$ cat config.mk
export PLATFORM = ihp-sg13g2
export DESIGN_NAME = hazard_controller
export DESIGN_NICKNAME = d
export VERILOG_FILES = /design/src/rtl/hazard_controller_pkg.sv /design/src/rtl/hazard_controller_detect.sv /design/src/rtl/hazard_controller.sv
export SDC_FILE = /design/constraint.sdc
export NUM_CORES = 1
export LEC_CHECK = 0
export BUFFER_PORTS_ARGS = -buffer_cell sg13g2_buf_2
export CAP_MARGIN = 20
export CORE_AREA = 18 18 89 162
export CTS_BUF_LIST = sg13g2_buf_16
export DETAILED_ROUTE_END_ITERATION = 10
export DIE_AREA = 0 0 107 180
export HOLD_SLACK_MARGIN = 0.15
export PLACE_DENSITY = 0.64
export SETUP_SLACK_MARGIN = 0.4
export SLEW_MARGIN = 10
export SYNTH_ARGS = -nofsm -noshare
export SYNTH_HDL_FRONTEND = slang
export SYNTH_HIERARCHICAL = 1
export SYNTH_SLANG_ARGS = --single-unit
$ cat constraint.sdc
create_clock -name clk -period 3.8 [get_ports clk]
set_input_delay 0.57 -clock clk [delete_from_list [all_inputs] [get_ports clk]]
set_output_delay 0.57 -clock clk [all_outputs]
set_load 0.05 [all_outputs]
$ cat src/rtl/hazard_controller_pkg.sv
// Shared encodings for the pipeline hazard controller: controller states,
// decode-stage jump kinds and the hard-wired zero register.
package hazard_controller_pkg;

    typedef enum logic [1:0] {
        ST_RUN    = 2'b00,
        ST_DSTALL = 2'b01,
        ST_MWAIT  = 2'b10
    } state_t;

    typedef enum logic [1:0] {
        JMP_NONE  = 2'b00,
        JMP_J     = 2'b01,
        JMP_JR    = 2'b10,
        JMP_RSVD  = 2'b11
    } jump_t;

    localparam logic [4:0] REG_ZERO = 5'd0;

endpackage

$ cat src/rtl/hazard_controller_detect.sv
// Combinational hazard and redirect detection from the decode sources
// against the EX and MEM destinations.
module hazard_detect
    import hazard_controller_pkg::*;
(
    input  logic [4:0] rs1_d,
    input  logic [4:0] rs2_d,
    input  logic       use_rs1_d,
    input  logic       use_rs2_d,
    input  logic       branch_d,
    input  logic [1:0] jump_d,
    input  logic       taken_d,
    input  logic [4:0] rd_e,
    input  logic       reg_write_e,
    input  logic       mem_read_e,
    input  logic [4:0] rd_m,
    input  logic       reg_write_m,
    output logic       hazard,
    output logic       redirect
);

    logic hit_e;
    logic hit_m;
    logic load_use;
    logic branch_hazard;
    logic decode_compare;
    logic is_jr;
    logic is_j;

    // The zero register is never a real producer, so any match on it is ignored.
    assign hit_e = (rd_e != REG_ZERO) &&
                   ((use_rs1_d && (rs1_d == rd_e)) || (use_rs2_d && (rs2_d == rd_e)));
    assign hit_m = (rd_m != REG_ZERO) &&
                   ((use_rs1_d && (rs1_d == rd_m)) || (use_rs2_d && (rs2_d == rd_m)));

    assign is_jr          = (jump_t'(jump_d) == JMP_JR);
    assign is_j           = (jump_t'(jump_d) == JMP_J);
    assign decode_compare = branch_d || is_jr;

    assign load_use      = mem_read_e && hit_e;
    assign branch_hazard = decode_compare && ((reg_write_e && hit_e) || (reg_write_m && hit_m));

    assign hazard   = load_use || branch_hazard;
    assign redirect = !hazard && ((branch_d && taken_d) || is_j || is_jr);

endmodule

$ cat src/rtl/hazard_controller.sv
// Pipeline sequencing controller: priority mux for stall/flush/bubble
// controls, the RUN/DSTALL/MWAIT state register and saturating counters.
module hazard_controller
    import hazard_controller_pkg::*;
#(
    parameter int CNT_W = 16
) (
    input  logic             clk,
    input  logic             reset,
    input  logic [4:0]       rs1_d,
    input  logic [4:0]       rs2_d,
    input  logic             use_rs1_d,
    input  logic             use_rs2_d,
    input  logic             branch_d,
    input  logic [1:0]       jump_d,
    input  logic             taken_d,
    input  logic [4:0]       rd_e,
    input  logic             reg_write_e,
    input  logic             mem_read_e,
    input  logic [4:0]       rd_m,
    input  logic             reg_write_m,
    input  logic             mem_read_m,
    input  logic             dmem_busy,
    output logic             pc_en,
    output logic             ifid_en,
    output logic             idex_en,
    output logic             exmem_en,
    output logic             ifid_flush,
    output logic             idex_flush,
    output logic             memwb_bubble,
    output logic [1:0]       state,
    output logic [CNT_W-1:0] stall_cycles,
    output logic [CNT_W-1:0] flush_count
);

    state_t state_q;
    state_t state_n;
    logic   hazard;
    logic   redirect;
    logic   unused_inputs;

    // A MEM-stage load is already covered by reg_write_m for decode compares.
    assign unused_inputs = mem_read_m;

    hazard_detect u_detect (
        .rs1_d       (rs1_d),
        .rs2_d       (rs2_d),
        .use_rs1_d   (use_rs1_d),
        .use_rs2_d   (use_rs2_d),
        .branch_d    (branch_d),
        .jump_d      (jump_d),
        .taken_d     (taken_d),
        .rd_e        (rd_e),
        .reg_write_e (reg_write_e),
        .mem_read_e  (mem_read_e),
        .rd_m        (rd_m),
        .reg_write_m (reg_write_m),
        .hazard      (hazard),
        .redirect    (redirect)
    );

    always_ff @(posedge clk) begin
        if (reset) begin
            state_q <= ST_RUN;
        end else begin
            state_q <= state_n;
        end
    end

    // Priority: reset > memory wait > decode hazard > redirect.
    always_comb begin
        pc_en        = 1'b1;
        ifid_en      = 1'b1;
        idex_en      = 1'b1;
        exmem_en     = 1'b1;
        ifid_flush   = 1'b0;
        idex_flush   = 1'b0;
        memwb_bubble = 1'b0;
        state_n      = ST_RUN;

        if (reset) begin
            pc_en        = 1'b0;
            ifid_en      = 1'b0;
            idex_en      = 1'b0;
            exmem_en     = 1'b0;
            ifid_flush   = 1'b1;
            idex_flush   = 1'b1;
            memwb_bubble = 1'b1;
        end else if (dmem_busy) begin
            pc_en        = 1'b0;
            ifid_en      = 1'b0;
            idex_en      = 1'b0;
            exmem_en     = 1'b0;
            memwb_bubble = 1'b1;
            state_n      = ST_MWAIT;
        end else if (hazard) begin
            pc_en        = 1'b0;
            ifid_en      = 1'b0;
            idex_flush   = 1'b1;
            state_n      = ST_DSTALL;
        end else if (redirect) begin
            ifid_flush   = 1'b1;
        end
    end

    assign state = state_q;

    always_ff @(posedge clk) begin
        if (reset) begin
            stall_cycles <= '0;
            flush_count  <= '0;
        end else begin
            if (!pc_en && (stall_cycles != {CNT_W{1'b1}})) begin
                stall_cycles <= stall_cycles + CNT_W'(1);
            end
            if (ifid_flush && (flush_count != {CNT_W{1'b1}})) begin
                flush_count <= flush_count + CNT_W'(1);
            end
        end
    end

endmodule

-- Yosys cells after proc, flatten, opt, wreduce, memory -nomap -nowiden
Cells that the tools add are included.
- $add $sub $neg: 2
- mux-type cells: 16
- equality and inequality tests: 8
- reduce and logical (&&, ||, !) cells: 26
- operators with widths (cell ; number):
    $add A16 B1 Y16 const B ; 2
    $ne A16 B16 Y1 const B ; 2
    $eq A5 B5 Y1 ; 4
    $mux W1 ; 15
    $logic_and A1 B1 Y1 ; 14
    $reduce_bool A5 Y1 ; 2
    $logic_or A1 B1 Y1 ; 7
    $eq A2 B1 Y1 const B ; 1
    $eq A2 B2 Y1 const B ; 1
    $logic_not A1 Y1 ; 2
    $mux W2 ; 1
    $reduce_or A2 Y1 ; 1
- flip-flop bits (word level): 34
- output and inout bits: 41
- word-level logic and storage cells: 56
- input port bits: 33

-- Logic depth before layout (Yosys ltp)
Gate-level depths: netlist (run 1).
- depth after elaboration: 15
- depth in mapped cells: 11
- mapped depth without buffers: 10

-- Modules after synthesis
The synthesis (run 1) kept the hierarchy.
- modules (own cells, without submodules) (module ; cells each ; sequential area each (µm²) ; area an instance (µm²) ; instances):
    hazard_controller ; 209 ; 1665.6 ; 3389.3 ; 1
    hazard_detect ; 42 ; 0.0 ; 508.0 ; 1

-- Least setup slack after synthesis (run 1)
OpenSTA, ideal clock, no wires.
- path type: input-to-output
- start point: input rd_e[4]
- end point: output pc_en
- arrival time: 1780 ps
- required time: 3230 ps
- stages: 9
- path slack: 1450 ps
- path buffers: 2
- path through: xor2_1 -> nor4_1 -> nand3_1 -> a221oi_1 -> or2_1 -> or3_1 -> buf_4 -> inv_2 -> buf_1
- word-level cells in the longest chain between the ends: 11
- elaborated cells between the ends (all ways): 15
- classes of those cells: eq/ne (2); mux (3); reduce/logical (10)
- ends and longest elaborated chain (element ; RTL line ; text):
    start, declared ; hazard_controller.sv:17 ; input logic [4:0] rd_e,
    $eq A5 B5 Y1 ; hazard_controller_detect.sv:32 ; ((use_rs1_d && (rs1_d == rd_e)) || (use_rs2_d && (rs2_d == rd_e)));
    $logic_and A1 B1 Y1 ; hazard_controller_detect.sv:32 ;
    $logic_or A1 B1 Y1 ; hazard_controller_detect.sv:32 ;
    $logic_and A1 B1 Y1 (*) ; hazard_controller_detect.sv:31 ; assign hit_e = (rd_e != REG_ZERO) &&
    $logic_and A1 B1 Y1 ; hazard_controller_detect.sv:41 ; assign branch_hazard = decode_compare && ((reg_write_e && hit_e) || (reg_write_m && hit_m));
    $logic_or A1 B1 Y1 ; hazard_controller_detect.sv:41 ;
    $logic_and A1 B1 Y1 ; hazard_controller_detect.sv:41 ;
    $logic_or A1 B1 Y1 (*) ; hazard_controller_detect.sv:43 ; assign hazard = load_use || branch_hazard;
    via hazard ; hazard_controller.sv:38 ; logic hazard;
    $mux W1 (*) (3 in a row) ; n/a ;
    end, declared ; hazard_controller.sv:24 ; output logic pc_en,
Mark *: on every way through the listed nets, which the timed path passes. The rest lies on a longest branch.

-- Final worst setup path (run 1)
- start point: input rd_e[1]
- end point: output pc_en
- word-level cells in the longest chain between the ends: 11
- elaborated cells between the ends (all ways): 15
- classes of those cells: eq/ne (2); mux (3); reduce/logical (10)
- ends and longest elaborated chain (element ; RTL line ; text):
    $eq A5 B5 Y1 ; hazard_controller_detect.sv:32 ;
    $logic_and A1 B1 Y1 ; hazard_controller_detect.sv:32 ;
    $logic_or A1 B1 Y1 ; hazard_controller_detect.sv:32 ;
    $logic_and A1 B1 Y1 (*) ; hazard_controller_detect.sv:31 ;
    $logic_and A1 B1 Y1 ; hazard_controller_detect.sv:41 ;
    $logic_or A1 B1 Y1 ; hazard_controller_detect.sv:41 ;
    $logic_and A1 B1 Y1 ; hazard_controller_detect.sv:41 ;
    $logic_or A1 B1 Y1 (*) ; hazard_controller_detect.sv:43 ;
    via hazard ; hazard_controller.sv:38 ;
    $mux W1 (*) ; hazard_controller.sv:96 ; end else if (hazard) begin
    $mux W1 (*) ; hazard_controller.sv:89 ; end else if (dmem_busy) begin
    $mux W1 (*) ; hazard_controller.sv:81 ; if (reset) begin
Marked as above.

==> key figures, run 1 <==
Outcome
  • Status: completed

Route
  • 1st-pass router iterations: 4
  • Metal3 layer wire length in the routed design: 3160 µm
  • Post-route Metal2 wirelength: 5060 µm
  • Drt via density: 5.77
  • Sum of routed wire length over all layers: 8570 µm
  • Final routed DRC violation total: 0
  • Metal4 routed WL: 355 µm
  • Number of nets with antenna violations after routing: 0
  • Total number of vias: 2118
  • Routed wire length per instance: 23.3 µm
  • Starting DRC count in detailed routing: 111

Pwr
  • Total Power Consumption: 1.05 mW
  • Power density normalized to cell area: 202 mW/mm²
  • Leakage power of the design: 317 nW
  • Maximum ir drop on the vdd rail: 0.00381 V

Cells and area
  • Number of nets at the end of the flow: 396
  • Area growth from synthesis to layout: 32.9%
  • Final antenna diode count: 0
  • Fraction of layout cells with a size suffix above 1: 23.7%

Critical path
  • R2R cell count: 4
  • End point of the critical path: pc_en
  • Worst-case register-to-register setup slack: 2430 ps
  • Reg2Reg Launch Point: flush_count[4]
  • Start point of the critical path: rd_e[1]
  • Reg2Reg Capture Point: flush_count[12]
  • CP arrival: 1990 ps
  • Endpoint class of the critical path: output pin
  • CP required: 3230 ps
  • Critical path startpoint category: primary input
  • Highest fanout seen on the critical path: 8
  • Type of the worst setup path: in2out

Yosys
  • Synthesized-area fraction occupied by and/or/nand/nor cells: 33.6%
  • Share of the yosys chip area belonging to registers: 42.7%
  • Post-Syn Instances: 251
  • Post-synthesis instance area: 0.00390 mm²
  • Number of warnings printed during yosys synthesis: 4
  • Unique masters post-synth: 31
  • Synthesized-area fraction occupied by ao, oa, aoi and oai cells: 6.56%
  • Fraction of synthesized area in multiplexers: 4.66%
  • Fraction of synthesized cell area in xor and xnor cells: 7.82%
  • Main combinational cell family by area after synthesis: simple AND/OR/NAND/NOR gates
  • Average footprint of a synthesized cell: 15.5 µm²
  • Flip-flop and latch count after synthesis: 34

Clocking
  • Post-CTS Setup Inserts: 0
  • Total number of H-tree levels: 3
  • Number of resized instances in the post-cts repair step: 0
  • Insertion delay to the later sink of the worst-skew pair: 160 ps
  • Maximum number of buffers from clock root to sink: 2
  • CTS tree: done
  • Library cell used as clock root buffer: sg13g2_buf_16
  • Clock tree sinks: 34
  • Total clock buffers created by CTS: 9
  • Post-CTS clock slew at the launch and capture registers of the worst setup and hold paths: 20 ps
  • Number of buffers added to fix hold violations after cts: 0

Timing
  • Pins over their fanout limit: 0
  • Clk_skew: 2.92 ps
  • Final-layout setup total negative slack: 0 ps
  • Total count of hold-check failures in the final report: 0
  • Share of the clock period used by the worst path: 67.5%
  • Transition time at the pin with the least slew margin: 351 ps
  • Final critical-path required period: 2560 ps
  • RSZ-0062 raised after global routing: false
  • Final setup violating endpoints: 0
  • Maximum clock frequency: 390 MHz
  • Worst-case headroom to the max-slew limit: 86.0%
  • Fin. max-slew vios: 0

Floorplanning
  • Ports: 74
  • Die Width: 107 µm
  • Initial standard-cell utilization of the core: 39.5%
  • Die area: 0.0193 mm²
  • Core area: 0.00987 mm²
  • Number of well-tap cells placed: 0
  • Y dimension of the die: 180 µm
  • Number of placement rows: 37

Global route
  • Pin count of the biggest net entering global routing: 9
  • Wire length of the first global-routing pass: 13300 µm
  • Antenna violations before repair: 0
  • Vias in the first global route: 1993
  • Total routing usage reported by global routing: 6.45%
  • Sum of overflow across all layers after global routing: 0

Placed design
  • Port-buffer cells: 72
  • Sum of net half-perimeters after detailed placement: 7100 µm
  • Routability cong.: 0.519

Worst hold path
  • Hold Path Class: reg2reg
  • Hold Crit Depth: 2

Run
  • Number of violations of the max-capacitance limit: 0
-- power by group --
part           internal, mW  switching, mW
registers             0.491        0.00367
logic                0.0271         0.0471
clock network         0.348          0.130
total                 0.866          0.181
-- Yosys cell counts --
| library cell | instances | area (µm²) |
|---|---|---|
| sg13g2_inv_1 | 13 | 70.8 |
| sg13g2_mux2_1 | 10 | 181 |
| sg13g2_nand4_1 | 12 | 131 |
| sg13g2_a221oi_1 | 3 | 43.5 |
| sg13g2_and4_1 | 4 | 58.1 |
| sg13g2_nor2_1 | 28 | 203 |
| sg13g2_xor2_1 | 17 | 247 |
| sg13g2_nor3_1 | 21 | 191 |
| sg13g2_and3_1 | 1 | 12.7 |
| sg13g2_buf_8 | 1 | 23.6 |
| sg13g2_xnor2_1 | 4 | 58.1 |
| sg13g2_nor4_2 | 3 | 65.3 |
| sg13g2_nand3b_1 | 1 | 12.7 |
| sg13g2_or3_1 | 3 | 38.1 |
| sg13g2_nor3_2 | 2 | 32.7 |
| sg13g2_nand2_1 | 7 | 50.8 |
| sg13g2_dfrbpq_1 | 34 | 1670 |
| sg13g2_inv_2 | 1 | 7.26 |
| sg13g2_buf_1 | 8 | 58.1 |
| sg13g2_nand2b_1 | 5 | 45.4 |
| sg13g2_o21ai_1 | 6 | 54.4 |
| sg13g2_nor2b_1 | 13 | 118 |
| sg13g2_buf_4 | 1 | 14.5 |
| sg13g2_or2_1 | 5 | 45.4 |
| sg13g2_or4_1 | 2 | 29.0 |
| sg13g2_nor4_1 | 12 | 131 |
| sg13g2_nand3_1 | 11 | 99.8 |
| sg13g2_a21oi_1 | 16 | 145 |
| sg13g2_tiehi | 1 | 7.26 |
| sg13g2_and2_1 | 5 | 45.4 |
| sg13g2_a21o_1 | 1 | 12.7 |
-- flip-flops by register name (all words and copies together) (netlist names) --
name          flops
flush_count      16
stall_cycles     16
state             2
-- cell families (layout without fill, tap and decap cells) --
kind of cell	count (synthesis)	in the layout
buf+inv	24	107
xor+xnor	21	21
other cells	1	34
mux	10	10
flops	34	34
compound gates	26	26
simple gates	135	135
-- final cells by class --
type | count | area (µm²)
fillers | 587 | 4690
clock inverters | 6 | 32.7
multi-input cells | 192 | 2050
repair buffers | 78 | 697
tie cells | 34 | 247
inverters | 14 | 78.0
clock buffers | 9 | 408
flip-flops and latches | 34 | 1670
-- worst min-delay path by stage --
stage | startpoint | endpoint | slack, ps
after floorplan | flush_count[7] | flush_count[7] | 420
after global placement | flush_count[3] | flush_count[3] | 290
after detailed placement | flush_count[3] | flush_count[3] | 300
after CTS | flush_count[3] | flush_count[3] | 310
after global routing | flush_count[3] | flush_count[3] | 330
final | flush_count[3] | flush_count[3] | 310
-- layer usage --
metal	vias up	GRT usage [%]	share of wire (%)
Metal1	1113	-	-
Metal2	923	18.3	59
Metal3	82	8.32	37
Metal4	0	0.0710	4.1
Metal5	-	0	0
-- critical path, stage by stage --
cell and delay (ps):
sg13g2_buf_2 80, sg13g2_xor2_1 100, sg13g2_nor4_1 180, sg13g2_nand3_1 130, sg13g2_a221oi_1 190, sg13g2_or2_1 220, sg13g2_or3_1 250, sg13g2_inv_2 100
sg13g2_buf_2 160
-- cell usage in the layout (no fill, tap or decap), types with 9 or more instances in the layout --
master           Yosys  routed
sg13g2_a21oi_1      16      16
sg13g2_buf_16        0       9
sg13g2_buf_2         0      72
sg13g2_dfrbpq_1     34      34
sg13g2_inv_1        13      19
sg13g2_mux2_1       10      10
sg13g2_nand3_1      11      11
sg13g2_nand4_1      12      12
sg13g2_nor2_1       28      28
sg13g2_nor2b_1      13      13
sg13g2_nor3_1       21      21
sg13g2_nor4_1       12      12
sg13g2_tiehi         1      34
sg13g2_xor2_1       17      17
-- per-stage QoR --
stage	std cells	util, %	cell area [µm²]	hold WS (ps)	worst slack (ps)
floorplan	284	-	4140	419	1450
finish	367	52.5	5180	306	1240
detailed placement	352	48.0	4740	301	1270
CTS	367	52.5	5180	305	1270
global route	367	52.5	5180	328	1110
global placement	352	48.0	4740	293	1250
Power figures use the tool's default switching activity.
==> run 2, diff against run 1 <==
Settings changed: ABC_AREA from default to 1, CORE_AREA 18 18 89 162 to 18 18 90 163, DIE_AREA 0 0 107 180 to 0 0 108 181.
Clock period 3.8 ns to 2.6 ns, I/O delays scaled along.
==> run 2 against run 1 <==
  * Setup slack got worse by 520 ps
  * Die area rose by 1.5%
  * Combinational power rose by 79%
  * Critical path depth increased by 2
  * Sequential share of layout area fell by 0.38 points
  * Synthesized cell count grew 16%
  * Utilization shrank 1.5 points
  * Largest cell class unchanged
  * Non-clock buffer count rose by 3
  * Worst hold slack got worse by 4.3 ps
  * Area after synthesis up 1.4%
==> key figures, run 2 <==
Route
  • 1st-pass router iterations: 4 (unchanged)
  • Starting DRC count in detailed routing: 96 (-14%)
  • Final routed DRC violation total: 0 (unchanged)
  • Metal3 layer wire length in the routed design: 3420 µm (+8.4%)
  • Total number of vias: 2025 (-4.4%)
  • Routed wire length per instance: 19.5 µm (-16%)
  • Metal4 routed WL: 41 µm (-88%)
  • Sum of routed wire length over all layers: 8060 µm (-6.0%)
  • Post-route Metal2 wirelength: 4590 µm (-9.2%)
  • Number of nets with antenna violations after routing: 0 (unchanged)
  • Drt via density: 4.90 (-15%)

Global route
  • Vias in the first global route: 2110 (+5.9%)
  • Antenna violations before repair: 0 (unchanged)
  • Wire length of the first global-routing pass: 13100 µm (-1.4%)
  • Pin count of the biggest net entering global routing: 9 (unchanged)
  • Total routing usage reported by global routing: 6.05% (-0.40 points)
  • Sum of overflow across all layers after global routing: 0 (unchanged)

Yosys
  • Synthesized-area fraction occupied by and/or/nand/nor cells: 34.3% (+0.75 points)
  • Dominant cell by count in the synthesized netlist: sg13g2_nand2_1
  • Main combinational cell family by area after synthesis: simple AND/OR/NAND/NOR gates
  • Yosys top cell area share: 42.2% (-0.57 points)
  • Fraction of synthesized area in multiplexers: 0% (-4.7 points)
  • Number of warnings printed during yosys synthesis: 4 (unchanged)
  • Primary flip-flop cell chosen by synthesis mapping: sg13g2_dfrbpq_1
  • Post-Syn Instances: 292 (+16%)
  • Unique masters post-synth: 25 (-19%)
  • Ranking of synthesized cells by area: sg13g2_dfrbpq_1, sg13g2_nand2_1, sg13g2_nor2_1
  • Flip-flop and latch count after synthesis: 34 (unchanged)
  • Fraction of synthesized cell area in xor and xnor cells: 7.72% (-0.10 points)
  • Most frequent cells after synthesis: sg13g2_nand2_1, sg13g2_nor2_1, sg13g2_dfrbpq_1
  • Average footprint of a synthesized cell: 13.5 µm² (-13%)
  • Post-synthesis instance area: 0.00395 mm² (+1.4%)
  • Share of the yosys chip area belonging to registers: 42.2% (-0.57 points)
  • Cell type contributing the most total cell area after synthesis: sg13g2_dfrbpq_1
  • Synthesized-area fraction occupied by ao, oa, aoi and oai cells: 7.99% (+1.4 points)

Pwr
  • Power density normalized to cell area: 296 mW/mm² (+47%)
  • Maximum ir drop on the vdd rail: 0.00631 V (+66%)
  • Leakage power of the design: 338 nW (+6.6%)

Placed design
  • Dpl cells: 398 (+13%)
  • Port-buffer cells: 72 (unchanged)
  • Setup slack after placement: 557 ps (-709 ps)
  • Routability cong.: 0.539 (+3.8%)
  • Sum of net half-perimeters after detailed placement: 6700 µm (-5.6%)
  • Placed cell areas: 0.00480 mm² (+1.3%)

Clocking
  • Total clock buffers created by CTS: 9 (unchanged)
  • Library cell used as clock root buffer: sg13g2_buf_16
  • Number of buffers added to fix hold violations after cts: 0 (unchanged)
  • Total number of H-tree levels: 3 (unchanged)
  • Clock tree sinks: 34 (unchanged)
  • Insertion delay to the later sink of the worst-skew pair: 160 ps (about the same)
  • Post-CTS clock slew at the launch and capture registers of the worst setup and hold paths: 20 ps (about the same)
  • Post-CTS Setup Inserts: 0 (unchanged)
  • CTS tree: done
  • Number of resized instances in the post-cts repair step: 0 (unchanged)
  • Maximum number of buffers from clock root to sink: 2 (unchanged)

Floorplanning
  • Number of well-tap cells placed: 0 (unchanged)
  • Y dimension of the die: 181 µm (+0.56%)
  • Initial standard-cell utilization of the core: 38.4% (-1.0 points)
  • Die area: 0.0195 mm² (+1.5%)
  • Core area: 0.0103 mm² (+4.1%)
  • Die Width: 108 µm (+0.93%)
  • Number of placement rows: 38 (+2.7%)
  • Ports: 74 (unchanged)

Cells and area
  • Final antenna diode count: 0 (unchanged)
  • Fraction of layout cells with a size suffix above 1: 24.7% (+0.99 points)
  • Most frequent standard cell in the layout excluding fill and tap cells: sg13g2_buf_2
  • Number of fill cells in the layout: 634 (+8.0%)
  • Most frequent cells in the layout: sg13g2_buf_2, sg13g2_nand2_1, sg13g2_nor2_1
  • Number of standard cells in the final layout excluding fillers: 413 (+13%)
  • Number of nets at the end of the flow: 442 (+12%)
  • Area of all placed cells without fillers: 0.00524 mm² (+1.2%)
  • Area growth from synthesis to layout: 32.7%

Timing
  • Pins over their fanout limit: 0 (unchanged)
  • Final critical-path required period: 1880 ps
  • Fin. max-slew vios: 0 (unchanged)
  • Transition time at the pin with the least slew margin: 316 ps (-34.7 ps)
  • Final worst setup slack: 715 ps (-521 ps)
  • Clk_skew: 2.00 ps (-0.926 ps)
  • RSZ-0062 raised after global routing: false
  • Total count of hold-check failures in the final report: 0 (unchanged)
  • Final setup violating endpoints: 0 (unchanged)
  • Share of the clock period used by the worst path: 72.5%
  • Final-layout setup total negative slack: 0 ps (unchanged)
  • Worst-case headroom to the max-slew limit: 87.4% (+1.4 points)
  • Maximum clock frequency: 531 MHz
  • Min Hold Slack: 301 ps (-4.27 ps)

Worst hold path
  • Hold Path Class: reg2reg

Critical path
  • Critical path startpoint category: register
  • Highest fanout seen on the critical path: 8 (unchanged)
  • Endpoint class of the critical path: register
  • Worst-case register-to-register setup slack: 720 ps (-1710 ps)
  • End point of the critical path: stall_cycles[5]
  • Reg2Reg Capture Point: stall_cycles[5]
  • Type of the worst setup path: reg2reg
  • Reg2Reg Launch Point: stall_cycles[1]
  • CP arrival: 1920 ps (-70 ps)
  • R2R cell count: 11 (+7)
  • Start point of the critical path: stall_cycles[1]
  • CP required: 2630 ps (-600 ps)

Run
  • Number of violations of the max-capacitance limit: 0 (unchanged)

Outcome
  • Status: completed
-- run 2: cell families after synthesis --
kind of cell	Yosys count
flip-flops	34
XOR/XNOR	21
other	1
buffers and inverters	42
AND/OR/NAND/NOR	161
AO/OA/AOI/OAI	33
-- run 2: worst min path at each step --
stage	startpoint	to	slack [ps]	cells past startpoint
5_1_grt	stall_cycles[6]	stall_cycles[6]	330	2
6_report	stall_cycles[6]	stall_cycles[6]	300	2
4_1_cts	stall_cycles[6]	stall_cycles[6]	310	2
3_3_place_gp	stall_cycles[6]	stall_cycles[6]	290	2
2_1_floorplan	stall_cycles[6]	stall_cycles[6]	420	2
3_5_place_dp	stall_cycles[6]	stall_cycles[6]	300	2
-- run 2: where the power goes --
group	switching [mW]	total, mW	internal, mW
Combinational	0.0853	0.133	0.0475
Clock	0.185	0.693	0.508
Sequential	0.00538	0.727	0.722
Total	0.275	1.55	1.28
-- run 2: layer usage --
layer / GRT usage, % / up-vias / part of all wire, %
Metal1: - / 1157 / -
Metal5: 0 / - / 0
Metal3: 8.89 / 18 / 43
Metal4: 0 / 0 / 0.51
Metal2: 16.3 / 850 / 57
-- run 2: metrics by stage --
step	power [mW]	util (%)
floorplan	0.819	-
global placement	0.862	46.7
detailed placement	0.866	46.7
CTS	1.56	51.0
global route	1.60	51.0
finish	1.55	51.0
-- run 2: critical path, stage by stage (launching register included) --
cell and delay [ps]:
sg13g2_dfrbpq_1 210, sg13g2_nand2_2 90, sg13g2_nor3_2 140, sg13g2_nand4_1 180, sg13g2_nor3_2 130, sg13g2_nand3_1 180
sg13g2_nor3_2 140, sg13g2_nand3_1 310, sg13g2_buf_1 180, sg13g2_nand2_1 60, sg13g2_nand2_1 50, sg13g2_a21oi_1 70
-- run 2: area by class of cell --
| cell class | instances | area (µm²) | area share (%) |
|---|---|---|---|
| multi-input combinational | 215 | 1980 | 37.8 |
| sequential | 34 | 1670 | 31.8 |
| timing repair buffer | 81 | 719 | 13.7 |
| clock buffer | 9 | 408 | 7.79 |
| tie | 34 | 247 | 4.71 |
| inverter | 34 | 189 | 3.60 |
| clock inverter | 6 | 32.7 | 0.623 |
==> run 3, diff against run 2 <==
Clock period 2.6 ns to 1.74 ns, I/O delays scaled along.
==> run 3 against run 2 <==
  * Worst hold slack worse by 18 ps
  * Sequential power grew 50%
  * Sequential cell count unchanged
  * Largest cell class unchanged
==> key figures, run 3 (synthesized netlist as in run 2, its figures left out) <==
Cells and area
  • Area growth from synthesis to layout: 66.5%
  • Most frequent standard cell in the layout excluding fill and tap cells: sg13g2_buf_1
  • Fraction of layout cells with a size suffix above 1: 41.2% (+16 points)
  • Most frequent cells in the layout: sg13g2_buf_1, sg13g2_buf_2, sg13g2_tiehi
  • Number of standard cells in the final layout excluding fillers: 493 (+19%)
  • Number of fill cells in the layout: 529 (-17%)
  • Number of nets at the end of the flow: 521 (+18%)
  • Area of all placed cells without fillers: 0.00658 mm² (+26%)
  • Final antenna diode count: 0 (unchanged)

Global route
  • Sum of overflow across all layers after global routing: 0 (unchanged)
  • Total routing usage reported by global routing: 7.14% (+1.1 points)
  • Vias in the first global route: 2464 (+17%)
  • Pin count of the biggest net entering global routing: 9 (unchanged)
  • Antenna violations before repair: 0 (unchanged)
  • Wire length of the first global-routing pass: 15500 µm (+18%)

Outcome
  • Status: completed

Timing
  • Worst-case headroom to the max-slew limit: 90.8% (+3.4 points)
  • Clk_skew: 1.69 ps (-0.309 ps)
  • Transition time at the pin with the least slew margin: 231 ps (-84.7 ps)
  • Final critical-path required period: 1630 ps (-255 ps)
  • Total count of hold-check failures in the final report: 0 (unchanged)
  • Fin. max-slew vios: 0 (unchanged)
  • Final-layout setup total negative slack: 0 ps (unchanged)
  • Pins over their fanout limit: 0 (unchanged)
  • Share of the clock period used by the worst path: 93.7% (+21 points)
  • Final setup violating endpoints: 0 (unchanged)
  • Maximum clock frequency: 614 MHz (+16%)
  • RSZ-0062 raised after global routing: true

Pwr
  • Leakage power of the design: 285 nW (-16%)
  • Maximum ir drop on the vdd rail: 0.0118 V (+88%)
  • Power density normalized to cell area: 368 mW/mm² (+24%)

Route
  • Routed wire length per instance: 20.8 µm (+6.5%)
  • Number of nets with antenna violations after routing: 0 (unchanged)
  • Starting DRC count in detailed routing: 78 (-19%)
  • Total number of vias: 2500 (+23%)
  • Drt via density: 5.07 (+3.4%)
  • 1st-pass router iterations: 4 (unchanged)
  • Final routed DRC violation total: 0 (unchanged)
  • Sum of routed wire length over all layers: 10200 µm (+27%)

Placed design
  • Sum of net half-perimeters after detailed placement: 6790 µm (+1.3%)
  • Placed cell areas: 0.00491 mm² (+2.3%)
  • Routability cong.: 0.523 (-3.0%)
  • Port-buffer cells: 72 (unchanged)
  • Dpl cells: 401 (+0.75%)

Clocking
  • Maximum number of buffers from clock root to sink: 2 (unchanged)
  • Total clock buffers created by CTS: 9 (unchanged)
  • Insertion delay to the later sink of the worst-skew pair: 160 ps (about the same)
  • Number of buffers added to fix hold violations after cts: 0 (unchanged)
  • Clock tree sinks: 34 (unchanged)
  • Total number of H-tree levels: 3 (unchanged)
  • Library cell used as clock root buffer: sg13g2_buf_16
  • CTS tree: done
  • Post-CTS clock slew at the launch and capture registers of the worst setup and hold paths: 20 ps (about the same)

Critical path
  • Reg2Reg Capture Point: stall_cycles[12]
  • Worst-case register-to-register setup slack: 110 ps (-610 ps)
  • Highest fanout seen on the critical path: 4 (-4)
  • CP arrival: 1660 ps (-260 ps)
  • Critical path startpoint category: register
  • Start point of the critical path: stall_cycles[2]
  • Type of the worst setup path: reg2reg
  • CP required: 1770 ps (-860 ps)
  • R2R cell count: 14 (+3)
  • Reg2Reg Launch Point: stall_cycles[2]
  • Endpoint class of the critical path: register

Worst hold path
  • Hold path startpoint: dmem_busy
  • Hold Crit Depth: 3 (+1)
  • Hold Path Class: in2reg
  • Endpoint of the worst hold path: state[1]

Floorplanning
  • Ports: 74 (unchanged)
  • Number of placement rows: 38 (unchanged)
  • Initial standard-cell utilization of the core: 38.4% (unchanged)
  • Core area: 0.0103 mm² (unchanged)
  • Y dimension of the die: 181 µm (unchanged)
  • Die area: 0.0195 mm² (unchanged)
  • Number of well-tap cells placed: 0 (unchanged)
  • Die Width: 108 µm (unchanged)

Run
  • Number of violations of the max-capacitance limit: 0 (unchanged)
## run 3: changes by cell type in the layout (fill, tap and decap cells not counted), moves of 11 or more
cell and delta:
sg13g2_buf_1 +63, sg13g2_buf_2 -11, sg13g2_buf_8 +23, sg13g2_nand2_1 -23
sg13g2_nand2_2 +23, sg13g2_nor2_1 -17, sg13g2_nor2_2 +17, sg13g2_nor3_1 -12
sg13g2_nor3_2 +12
## run 3: final cells by class
cell class              instances  area (µm²)  share of cell area, %
clock buffers                   9         408                   6.21
repair buffers                160        1710                   26.0
flip-flops and latches         34        1680                   25.6
multi-input cells             215        2280                   34.6
clock inverters                 7        38.1                  0.579
inverters                      34         218                   3.31
tie cells                      34         247                   3.75
## run 3: how the worst max path moves through the flow
| stage | to | slack, ps |
|---|---|---|
| after global placement | stall_cycles[13] | 140 |
| after floorplan | stall_cycles[13] | 200 |
| final | stall_cycles[12] | 110 |
| after global routing | stall_cycles[12] | -2 |
| after CTS | stall_cycles[14] | 170 |
| after detailed placement | stall_cycles[1] | 60 |
## run 3: report_power, final
part / total, mW / internal (mW) / switching (mW)
registers: 1.09 / 1.08 / 0.00608
clock network: 1.05 / 0.762 / 0.286
logic: 0.287 / 0.130 / 0.156
## run 3: timing repair
action                                  CTS  global route
endpoints found under the setup margin   35            36
gates resized for setup                  67            41
hold endpoints to repair                  0             0
pin swaps                                56            34
setup buffers                            61            15
cloned                                    0             0
## run 3: through the flow
stage / setup slack (ps) / utilization, % / power (mW) / hold WS (ps)
2_1_floorplan: 200 / - / 1.24 / 353
3_3_place_gp: 140 / 47.8 / 1.30 / 291
4_1_cts: 172 / 61.4 / 2.42 / 273
5_1_grt: -2.09 / 64.0 / 2.49 / 276
3_5_place_dp: 62.7 / 47.8 / 1.30 / 300
6_report: 110 / 64.0 / 2.42 / 283
## run 3: per-layer routing
layer,vias to the layer above,GRT usage [%],wire length [µm]
Metal1,1327,-,-
Metal2,1118,20.8,5950
Metal3,55,9.35,3910
Metal4,0,0.0735,380
Metal5,-,0,0
## run 3: worst max-delay path: stages (launching register included)
cell	delay, ps
sg13g2_dfrbpq_2	210
sg13g2_inv_4	30
sg13g2_nor3_2	110
sg13g2_nand4_1	160
sg13g2_nor3_2	120
sg13g2_nand3_1	110
sg13g2_buf_1	90
sg13g2_buf_1	60
sg13g2_buf_1	60
sg13g2_buf_1	70
sg13g2_buf_2	80
sg13g2_nor2_2	60
sg13g2_xnor2_1	100
sg13g2_nand3_1	130
sg13g2_a21oi_1	110
